--- config.mk ---
export PLATFORM = asap7
export DESIGN_NAME = plot_sequencer_flat
export DESIGN_NICKNAME = d
export VERILOG_FILES = /design/src/rtl/plot_pkg.sv /design/src/rtl/plot_sequencer_if.sv /design/src/rtl/plot_y_to_row.sv /design/src/rtl/plot_sequencer.sv /design/src/flat_wrapper.sv
export SDC_FILE = /design/constraint.sdc
export NUM_CORES = 1
export LEC_CHECK = 0
export BUFFER_PORTS_ARGS = -buffer_cell BUFx2_ASAP7_75t_R
export CAP_MARGIN = 15
export CORE_ASPECT_RATIO = 0.6
export CORE_UTILIZATION = 50
export CORNER = BC
export CTS_CLUSTER_DIAMETER = 25
export DETAILED_ROUTE_END_ITERATION = 7
export PLACE_DENSITY = 0.86
export REMOVE_ABC_BUFFERS = 1
export SLEW_MARGIN = 20
export SYNTH_ARGS = -nofsm -noshare
export SYNTH_HDL_FRONTEND = slang
export SYNTH_SLANG_ARGS = --single-unit
export TNS_END_PERCENT = 100
--- constraint.sdc ---
# times in ps, capacitances in fF
create_clock -name clk -period 274 [get_ports clk]
set_input_delay 54.8 -clock clk [delete_from_list [all_inputs] [get_ports clk]]
set_output_delay 54.8 -clock clk [all_outputs]
set_load 2 [all_outputs]
--- src/rtl/plot_pkg.sv ---
// rtl/plot_pkg.sv - shared fixed-point widths, Q-format helper and sequencer state encoding
package plot_pkg;
  localparam int INTEGER_PART_WIDTH    = 8;
  localparam int FRACTIONAL_PART_WIDTH = 8;
  localparam int NUMBER_WIDTH          = INTEGER_PART_WIDTH + FRACTIONAL_PART_WIDTH;

  typedef enum logic [2:0] {
    S_IDLE,
    S_CLEAR,
    S_START_PARSE,
    S_WAIT_PARSE,
    S_START_EVAL,
    S_WAIT_EVAL,
    S_WRITE_PIXEL,
    S_NEXT_COL
  } plot_state_t;

  // Floor toward -inf: an arithmetic shift drops the fraction bits.
  function automatic logic signed [NUMBER_WIDTH-1:0] q_floor_int(input logic signed [NUMBER_WIDTH-1:0] q);
    return q >>> FRACTIONAL_PART_WIDTH;
  endfunction
endpackage

--- src/rtl/plot_sequencer_if.sv ---
// rtl/plot_sequencer_if.sv - parser, evaluator and framebuffer signals of the plot sequencer
interface plot_sequencer_if
  import plot_pkg::*;
#(
  parameter int NUMBER_WIDTH_P = NUMBER_WIDTH,
  parameter int X_WIDTH        = 10,
  parameter int Y_WIDTH        = 9
);
  logic                      parser_start;
  logic                      parser_ready;
  logic                      eval_start;
  logic [NUMBER_WIDTH_P-1:0] eval_x;
  logic                      eval_done;
  logic [NUMBER_WIDTH_P-1:0] eval_y;
  logic                      eval_error;
  logic                      pixel_we;
  logic [X_WIDTH-1:0]        pixel_x;
  logic [Y_WIDTH-1:0]        pixel_y;
  logic                      pixel_value;
  logic                      pixel_ready;

  modport master (
    output parser_start, eval_start, eval_x, pixel_we, pixel_x, pixel_y, pixel_value,
    input  parser_ready, eval_done, eval_y, eval_error, pixel_ready
  );

  modport slave (
    input  parser_start, eval_start, eval_x, pixel_we, pixel_x, pixel_y, pixel_value,
    output parser_ready, eval_done, eval_y, eval_error, pixel_ready
  );
endinterface

--- src/rtl/plot_y_to_row.sv ---
// rtl/plot_y_to_row.sv - converts a signed Q y value into a screen row with clip detection
module plot_y_to_row #(
  parameter int INTEGER_PART_WIDTH    = 8,
  parameter int FRACTIONAL_PART_WIDTH = 8,
  parameter int SCREEN_HEIGHT         = 480,
  localparam int NW = INTEGER_PART_WIDTH + FRACTIONAL_PART_WIDTH,
  localparam int YW = $clog2(SCREEN_HEIGHT)
) (
  input  logic [NW-1:0] y,
  output logic [YW-1:0] row,
  output logic          in_range
);
  localparam int RW = INTEGER_PART_WIDTH + 2;
  localparam logic signed [RW-1:0] CENTRE  = RW'(SCREEN_HEIGHT / 2 - 1);
  localparam logic signed [RW-1:0] ROW_MAX = RW'(SCREEN_HEIGHT - 1);

  logic signed [INTEGER_PART_WIDTH-1:0] y_int;
  logic signed [RW-1:0]                 y_ext;
  logic signed [RW-1:0]                 row_s;
  logic                                 unused_frac;

  // Taking the integer bits of a two's-complement Q value is the floor.
  assign y_int       = y[NW-1:FRACTIONAL_PART_WIDTH];
  assign unused_frac = ^y[FRACTIONAL_PART_WIDTH-1:0];
  assign y_ext       = {{2{y_int[INTEGER_PART_WIDTH-1]}}, y_int};
  assign row_s       = CENTRE - y_ext;
  assign in_range    = !row_s[RW-1] && (row_s <= ROW_MAX);
  assign row         = row_s[YW-1:0];
endmodule

--- src/rtl/plot_sequencer.sv ---
// rtl/plot_sequencer.sv - clears the framebuffer, runs the parser, then plots one pixel per column
// Optional watchdog on the parser/evaluator waits: PLOT_SEQUENCER_TIMEOUT_EN.
module plot_sequencer
  import plot_pkg::*;
#(
  parameter int INTEGER_PART_WIDTH    = 8,
  parameter int FRACTIONAL_PART_WIDTH = 8,
  parameter int SCREEN_WIDTH          = 640,
  parameter int SCREEN_HEIGHT         = 480,
  parameter logic [INTEGER_PART_WIDTH+FRACTIONAL_PART_WIDTH-1:0] X_START = 16'hEC00,
  parameter logic [INTEGER_PART_WIDTH+FRACTIONAL_PART_WIDTH-1:0] X_STEP  = 16'h0010
) (
  input  logic clk,
  input  logic rst,
  input  logic start,
  output logic busy,
  output logic done,
`ifdef PLOT_SEQUENCER_TIMEOUT_EN
  output logic timeout,
`endif
  plot_sequencer_if.master bus
);
  localparam int NW = INTEGER_PART_WIDTH + FRACTIONAL_PART_WIDTH;
  localparam int XW = $clog2(SCREEN_WIDTH);
  localparam int YW = $clog2(SCREEN_HEIGHT);
  localparam logic [XW-1:0] COL_LAST = XW'(SCREEN_WIDTH - 1);
  localparam logic [YW-1:0] ROW_LAST = YW'(SCREEN_HEIGHT - 1);

  plot_state_t   state, state_nx;
  logic [XW-1:0] col;
  logic [YW-1:0] row;
  logic [NW-1:0] x_acc;
  logic          done_r;
  logic [YW-1:0] calc_row;
  logic          calc_in_range;
  logic          accept;

  plot_y_to_row #(
    .INTEGER_PART_WIDTH   (INTEGER_PART_WIDTH),
    .FRACTIONAL_PART_WIDTH(FRACTIONAL_PART_WIDTH),
    .SCREEN_HEIGHT        (SCREEN_HEIGHT)
  ) u_y_to_row (
    .y       (bus.eval_y),
    .row     (calc_row),
    .in_range(calc_in_range)
  );

`ifdef PLOT_SEQUENCER_TIMEOUT_EN
  logic [15:0] wdog;
  logic        wdog_hit;
  logic        timeout_r;

  assign wdog_hit = (wdog == 16'hFFFF);
  assign timeout  = timeout_r;

  always_ff @(posedge clk) begin
    if (rst) begin
      wdog      <= '0;
      timeout_r <= 1'b0;
    end else begin
      if ((state == S_WAIT_PARSE || state == S_WAIT_EVAL) && state_nx == state)
        wdog <= wdog + 16'd1;
      else
        wdog <= '0;
      if (state == S_IDLE && start)
        timeout_r <= 1'b0;
      else if (state == S_WAIT_PARSE && !bus.parser_ready && wdog_hit)
        timeout_r <= 1'b1;
    end
  end
`else
  logic wdog_hit;
  assign wdog_hit = 1'b0;
`endif

  assign accept = bus.pixel_we && bus.pixel_ready;

  always_comb begin
    state_nx = state;
    case (state)
      S_IDLE:        if (start) state_nx = S_CLEAR;
      S_CLEAR:       if (accept && col == COL_LAST && row == ROW_LAST) state_nx = S_START_PARSE;
      S_START_PARSE: state_nx = S_WAIT_PARSE;
      S_WAIT_PARSE: begin
        if (bus.parser_ready)  state_nx = S_START_EVAL;
        else if (wdog_hit)     state_nx = S_IDLE;
      end
      S_START_EVAL:  state_nx = S_WAIT_EVAL;
      S_WAIT_EVAL: begin
        if (bus.eval_done)
          state_nx = (!bus.eval_error && calc_in_range) ? S_WRITE_PIXEL : S_NEXT_COL;
        else if (wdog_hit)
          state_nx = S_NEXT_COL;
      end
      S_WRITE_PIXEL: if (accept) state_nx = S_NEXT_COL;
      S_NEXT_COL:    state_nx = (col == COL_LAST) ? S_IDLE : S_START_EVAL;
      default:       state_nx = S_IDLE;
    endcase
  end

  // Pixel outputs come straight from registers that only move on acceptance.
  assign busy             = (state != S_IDLE);
  assign done             = done_r;
  assign bus.parser_start = (state == S_START_PARSE);
  assign bus.eval_start   = (state == S_START_EVAL);
  assign bus.eval_x       = x_acc;
  assign bus.pixel_we     = (state == S_CLEAR) || (state == S_WRITE_PIXEL);
  assign bus.pixel_value  = (state == S_WRITE_PIXEL);
  assign bus.pixel_x      = col;
  assign bus.pixel_y      = row;

  always_ff @(posedge clk) begin
    if (rst) begin
      state  <= S_IDLE;
      col    <= '0;
      row    <= '0;
      x_acc  <= '0;
      done_r <= 1'b0;
    end else begin
      state  <= state_nx;
      done_r <= (state_nx == S_IDLE) && (state != S_IDLE);
      case (state)
        S_IDLE: if (start) begin
          col <= '0;
          row <= '0;
        end
        S_CLEAR: if (accept) begin
          if (col == COL_LAST) begin
            col <= '0;
            row <= (row == ROW_LAST) ? '0 : row + 1'b1;
          end else begin
            col <= col + 1'b1;
          end
        end
        S_WAIT_PARSE: if (bus.parser_ready) begin
          col   <= '0;
          x_acc <= X_START;
        end
        S_WAIT_EVAL: if (bus.eval_done && !bus.eval_error) row <= calc_row;
        S_NEXT_COL: if (col != COL_LAST) begin
          col   <= col + 1'b1;
          x_acc <= x_acc + X_STEP;
        end
        default: ;
      endcase
    end
  end
endmodule
--- src/flat_wrapper.sv ---
// flat-port wrapper written by rule: the top's interface ports become plain ports
module plot_sequencer_flat import plot_pkg::*;
#(
  parameter int INTEGER_PART_WIDTH    = 8,
  parameter int FRACTIONAL_PART_WIDTH = 8,
  parameter int SCREEN_WIDTH          = 640,
  parameter int SCREEN_HEIGHT         = 480,
  parameter logic [INTEGER_PART_WIDTH+FRACTIONAL_PART_WIDTH-1:0] X_START = 16'hEC00,
  parameter logic [INTEGER_PART_WIDTH+FRACTIONAL_PART_WIDTH-1:0] X_STEP  = 16'h0010
)
  (clk, rst, start, busy, done, bus_parser_start, bus_eval_start, bus_eval_x, bus_pixel_we, bus_pixel_x, bus_pixel_y, bus_pixel_value, bus_parser_ready, bus_eval_done, bus_eval_y, bus_eval_error, bus_pixel_ready);
  plot_sequencer_if bus_i ();
  input  logic clk;
  input  logic rst;
  input  logic start;
  output logic busy;
  output logic done;
  output wire logic [$bits(bus_i.parser_start)-1:0] bus_parser_start;
  output wire logic [$bits(bus_i.eval_start)-1:0] bus_eval_start;
  output wire logic [$bits(bus_i.eval_x)-1:0] bus_eval_x;
  output wire logic [$bits(bus_i.pixel_we)-1:0] bus_pixel_we;
  output wire logic [$bits(bus_i.pixel_x)-1:0] bus_pixel_x;
  output wire logic [$bits(bus_i.pixel_y)-1:0] bus_pixel_y;
  output wire logic [$bits(bus_i.pixel_value)-1:0] bus_pixel_value;
  input wire logic [$bits(bus_i.parser_ready)-1:0] bus_parser_ready;
  input wire logic [$bits(bus_i.eval_done)-1:0] bus_eval_done;
  input wire logic [$bits(bus_i.eval_y)-1:0] bus_eval_y;
  input wire logic [$bits(bus_i.eval_error)-1:0] bus_eval_error;
  input wire logic [$bits(bus_i.pixel_ready)-1:0] bus_pixel_ready;
  assign bus_parser_start = bus_i.parser_start;
  assign bus_eval_start = bus_i.eval_start;
  assign bus_eval_x = bus_i.eval_x;
  assign bus_pixel_we = bus_i.pixel_we;
  assign bus_pixel_x = bus_i.pixel_x;
  assign bus_pixel_y = bus_i.pixel_y;
  assign bus_pixel_value = bus_i.pixel_value;
  assign bus_i.parser_ready = bus_parser_ready;
  assign bus_i.eval_done = bus_eval_done;
  assign bus_i.eval_y = bus_eval_y;
  assign bus_i.eval_error = bus_eval_error;
  assign bus_i.pixel_ready = bus_pixel_ready;
  plot_sequencer #(.INTEGER_PART_WIDTH(INTEGER_PART_WIDTH), .FRACTIONAL_PART_WIDTH(FRACTIONAL_PART_WIDTH), .SCREEN_WIDTH(SCREEN_WIDTH), .SCREEN_HEIGHT(SCREEN_HEIGHT), .X_START(X_START), .X_STEP(X_STEP)) u_core (.clk(clk), .rst(rst), .start(start), .busy(busy), .done(done), .bus(bus_i));
endmodule
-- Word-level counts from Yosys, hierarchy flattened
Cells that the tools add are included.
- add/sub/neg operators: 4
- multiply operators: 0
- divide/modulo/power cells: 0
- $lt $le $gt $ge: 1
- equality and inequality tests: 16
- shifts and indexed selects: 0
- mux-type cells: 23
- bitwise logic cells: 0
- reduce and logical (&&, ||, !) cells: 19
- operators with widths (cell ; count):
    $mux W10 ; 5
    $mux W9 ; 5
    $pmux W10 S4 ; 1
    $mux W16 ; 2
    $pmux W16 S2 ; 1
    $pmux W9 S3 ; 1
    $pmux W3 S8 ; 1
    $mux W3 ; 6
    $add A16 B5 Y16 const B ; 1
    $eq A3 B3 Y1 const B ; 4
    $add A10 B1 Y10 const B ; 1
    $eq A10 B10 Y1 const B ; 1
    $le A10 B10 Y1 const B ; 1
    $ne A10 B10 Y1 const B ; 1
    $reduce_and A5 Y1 ; 2
    $sub A9 B8 Y10 const A ; 1
    $add A9 B1 Y9 const B ; 1
    $eq A9 B9 Y1 const B ; 1
    $ne A2 B1 Y1 const B ; 4
    $logic_and A1 B1 Y1 ; 7
    $eq A3 B2 Y1 const B ; 2
    $logic_not A3 Y1 ; 2
    $reduce_bool A3 Y1 ; 2
    $ne A2 B2 Y1 const B ; 2
    7 further kinds ; 8
- flip-flop bits (word level): 39
- bits in latches: 0
- memory bits (writable): 0
- bits in read-only memories: 0
- logic and storage cells: 68
- memories: 0

-- Logic depth before layout (Yosys ltp)
- word-level depth: 9
- mapped depth: 7

-- Hierarchy
Synthesis repeated with hierarchy kept, for this count alone.
- cell total of the unflattened synthesis: 298
- area total of the unflattened synthesis: 35.138 µm²
- modules (own cells, without submodules) (module ; times used ; cells each ; area each (µm²) ; sequential area each (µm²)):
    plot_sequencer ; 1 ; 284 ; 33.957 ; 10.206
    plot_y_to_row ; 1 ; 14 ; 1.181 ; 0.000

-- Worst setup path after synthesis
OpenSTA, ideal clock, no wires.
- path type: flip-flop to flip-flop
- start point: register u_core.col[3] (netlist: u_core.bus.pixel_x[3])
- end point: register u_core.col[6] (netlist: u_core.bus.pixel_x[6])
- setup time: 10.1 ps
- arrival: 224.8 ps
- data required time: 263.9 ps
- slack: 39.2 ps
- stages on the path, launching flop included: 8
- buffers on the path: 1
- clock period less this slack: 234.8 ps
- cells stage by stage: DFFHQNx1 > OR5x1 > OR5x1 > BUFx6f > NOR2x2 > OR4x1 > XNOR2x2 > OA211x2
- word-level cells in the longest chain between the ends: 4
- elaborated cells on any way between the ends: 9
- RTL lines (item ; RTL line ; RTL):
    start: declaration ; plot_sequencer.sv:30 ; logic [XW-1:0] col;
    start signal: assignment ; plot_sequencer.sv:132 ; col <= col + 1'b1;
    start signal: assignment ; plot_sequencer.sv:141 ; col <= col + 1'b1;
    $add A10 B1 Y10 or $eq A10 B10 Y1 (tied branches) ; plot_sequencer.sv:132, plot_sequencer.sv:141, plot_sequencer.sv:128 ;
    $mux W10 ; plot_sequencer.sv:128 ; if (col == COL_LAST) begin
    $mux W10 ; plot_sequencer.sv:127 ; S_CLEAR: if (accept) begin
    $pmux W10 S4 ; plot_sequencer.sv:122 ; case (state)
Several ways; a longest one is shown, not always the timed one. The select of a mux whose other input is x is not followed.
A chain may end at the register's enable or synchronous reset.

-- Worst setup path after layout
Ends and elaborated chain as after synthesis.

==> flow_summary_export.csv <==
group,metric,value,unit
run_status,outcome,"finished clean",
yosys,synth_ff_type,"DFFHQNx1",
sta,rsz0062_at_grt,"false",
sta,fin_setup_tns,0,ps
final_layout,multi_input_area,17.0,µm²
final_layout,design_area,35.4,µm²
power_and_ir_drop,ir_worst_vdd,5550,µV
sta,hold_viol,0,
yosys,ys_ff_latch,35,
sta,period_minus_slack,260,ps
setup_path,path_max_fanout,10,
sta,drv_slew,0,
die,row_count,22,
setup_path,startpoint_type,"register",
sta,timing.hold.ws,25.4,ps
cts,cts_tree,"built",
route,remaining_drc_errors,0,
cts,clk_pin_slew,26,ps
cts,cts_buffers,5,
route,num_vias,2538,
sta,finalSetupViolCount,0,
yosys,synth-async-reset-ratio,0,%
setup_path,required,315,ps
setup_path,arrival,300,ps
route,ant_nets,0,
hold_path,hold_path_class,"input port to register",
setup_path,critPathCaptureType,"register",
die,chipWidth,12.1,µm
cts,cts.htree.levels,2,
final_layout,regArea,10.2,µm²
placement,dp_hpwl,480,µm
die,fp.coreArea,59.3,µm²
final_layout,drive_gt1_share,34.8,%
route,drt-total-wl,621,µm
run,maxCapViolCount,0,
sta,max_freq,3850,MHz
global_routing,grt_max_degree,23,
route,wl_per_cell,1.74,µm
cts,cts_sinks,35,
sta,layout_setup_ws,14.1,ps
global_routing,overflow,0,
sta,clock_skew,4.23,ps
setup_path,critical_path_class,"register to register",
sta,tightest_slew,106,ps
yosys,synth_warnings,1,
cts,cts_setup_buffers,0,
cts,post_cts_resized,0,
yosys,avgSynthCellArea,0.117,µm²
cts,cts-root-buf,"BUFx2",
placement,portBuffers,51,
final_layout,syn_to_final_growth,16.6,%
sta,finalCritPeriodShare,94.9,%
sta,slew_headroom,66.8,%
die,die_h,8.03,µm
final_layout,num_antenna_cells,0,
route,dr.pass1.iters,2,
route,viasPerCell,7.11,
placement,place_ws,12.0,ps
global_routing,grt_first_pass_wirelength,1.02,mm
yosys,synthCells,260,
yosys,yosysTopAreaCell,"DFFHQNx1",
power_and_ir_drop,powerDensity,10400,nW/µm²
yosys,synth_top_area_share,33.7,%
yosys,synth_common_cells,"INVx1, DFFHQNx1, AND3x1",
placement,gp_congestion,0.547,
cts,cts_hold_buf,0,
cts,clk_latency,39,ps
final_layout,final_util,59.6,%
die,io_pins,64,
final_layout,fill_cells,314,
global_routing,grt_usage,7.87,%
die,start_util,51.1,%
yosys,synth.distinct_cells,29,
die,die-area,96.8,µm²
yosys,syn-cell-area,30.3,µm²
cts,cts.path.max_buffers,2,
yosys,synthTopCellsByArea,"DFFHQNx1, INVx1, AND3x1, XNOR2x2, OR3x1",
placement,placed_area,34.8,µm²
route,drtIter0Drc,45,
yosys,synth_most_common_cell,"INVx1",
global_routing,grt_pass1_vias,2289,
power_and_ir_drop,p_leak,22.0,nW
final_layout,final_nets,335,
yosys,ys_seq_area_share,33.7,%
==> state kept, by name, summed over array words and instances, names as in the netlist <==
name                count
u_core.bus.eval_x      12
u_core.bus.pixel_x     10
u_core.bus.pixel_y      9
u_core.state            3
u_core.done             1
==> placed cells by master (no fill, tap or decap), types with 7 or more instances in the layout <==
cell and count:
OA211x2 8, DFFHQNx1 35, XNOR2x2 10, OR4x1 12, BUFx2 57, AO32x1 7
AND3x1 21, OA21x2 8, NAND2x1 15, INVx1 48, AND2x2 10, OR3x1 16
AO21x1 14, NOR2x1 8
==> power breakdown <==
| part | switching [W] | internal (W) | leakage (nW) | total, W |
|---|---|---|---|---|
| clock | 0.0000681 | 0.0000332 | 0.359 | 0.000101 |
| combinational | 0.0000326 | 0.0000309 | 15.9 | 0.0000635 |
| sequential | 0.00000608 | 0.000197 | 5.75 | 0.000203 |
==> worst max-delay path, cell delays in order (launching register included) <==
cell      delay, ps
DFFHQNx1         49
OR5x1            45
OR5x1            60
NOR2x2           28
OR4x1            25
XNOR2x2          26
OA211x2          24
==> path summary, 6_finish.rpt <==
| path | start | to | slack, ps | cells past startpoint |
|---|---|---|---|---|
| worst max-delay path | u_core.bus.pixel_x[3] | u_core.bus.pixel_x[6] | 14 | 6 |
| worst min-delay path | rst | u_core.bus.eval_x[13] | 25 | 2 |
| worst max register to register | u_core.bus.pixel_x[3] | u_core.bus.pixel_x[6] | 14 | 6 |
| worst min register to register | u_core.bus.eval_x[14] | u_core.bus.eval_x[14] | 49 | 2 |
==> stage by stage <==
stage / power (W) / std cells
after detailed placement: 0.000274 / 349
after CTS: 0.000369 / 357
after global placement: 0.000273 / 349
after global routing: 0.000377 / 357
final: 0.000368 / 357
after floorplan: 0.000256 / 250
==> per-layer routing <==
| metal | GRT usage, % | vias to the layer above | routed length [µm] |
|---|---|---|---|
| M5 | 1.90 | 0 | 23 |
| M6 | 0 | 0 | 0 |
| M7 | 0 | - | 0 |
| M1 | - | 982 | - |
| M3 | 13.0 | 199 | 250 |
| M2 | 20.2 | 1319 | 267 |
| M4 | 3.65 | 38 | 80 |
==> area by class of cell <==
type	count	share of cell area, %
multi-input cells	163	47.9
well taps	44	3.63
clock buffers	6	1.24
repair buffers	55	11.5
tie cells	4	0.495
inverters	48	5.94
flip-flops and latches	35	28.9
clock inverters	2	0.412
==> cell families after synthesis <==
kind of cell | share of synthesized area [%]
flip-flops | 33.7
AND/OR/NAND/NOR | 29.9
other | 0.144
AO/OA/AOI/OAI | 20.2
buffers and inverters | 10.3
XOR/XNOR | 5.82
(Power assumes the default switching activity.)
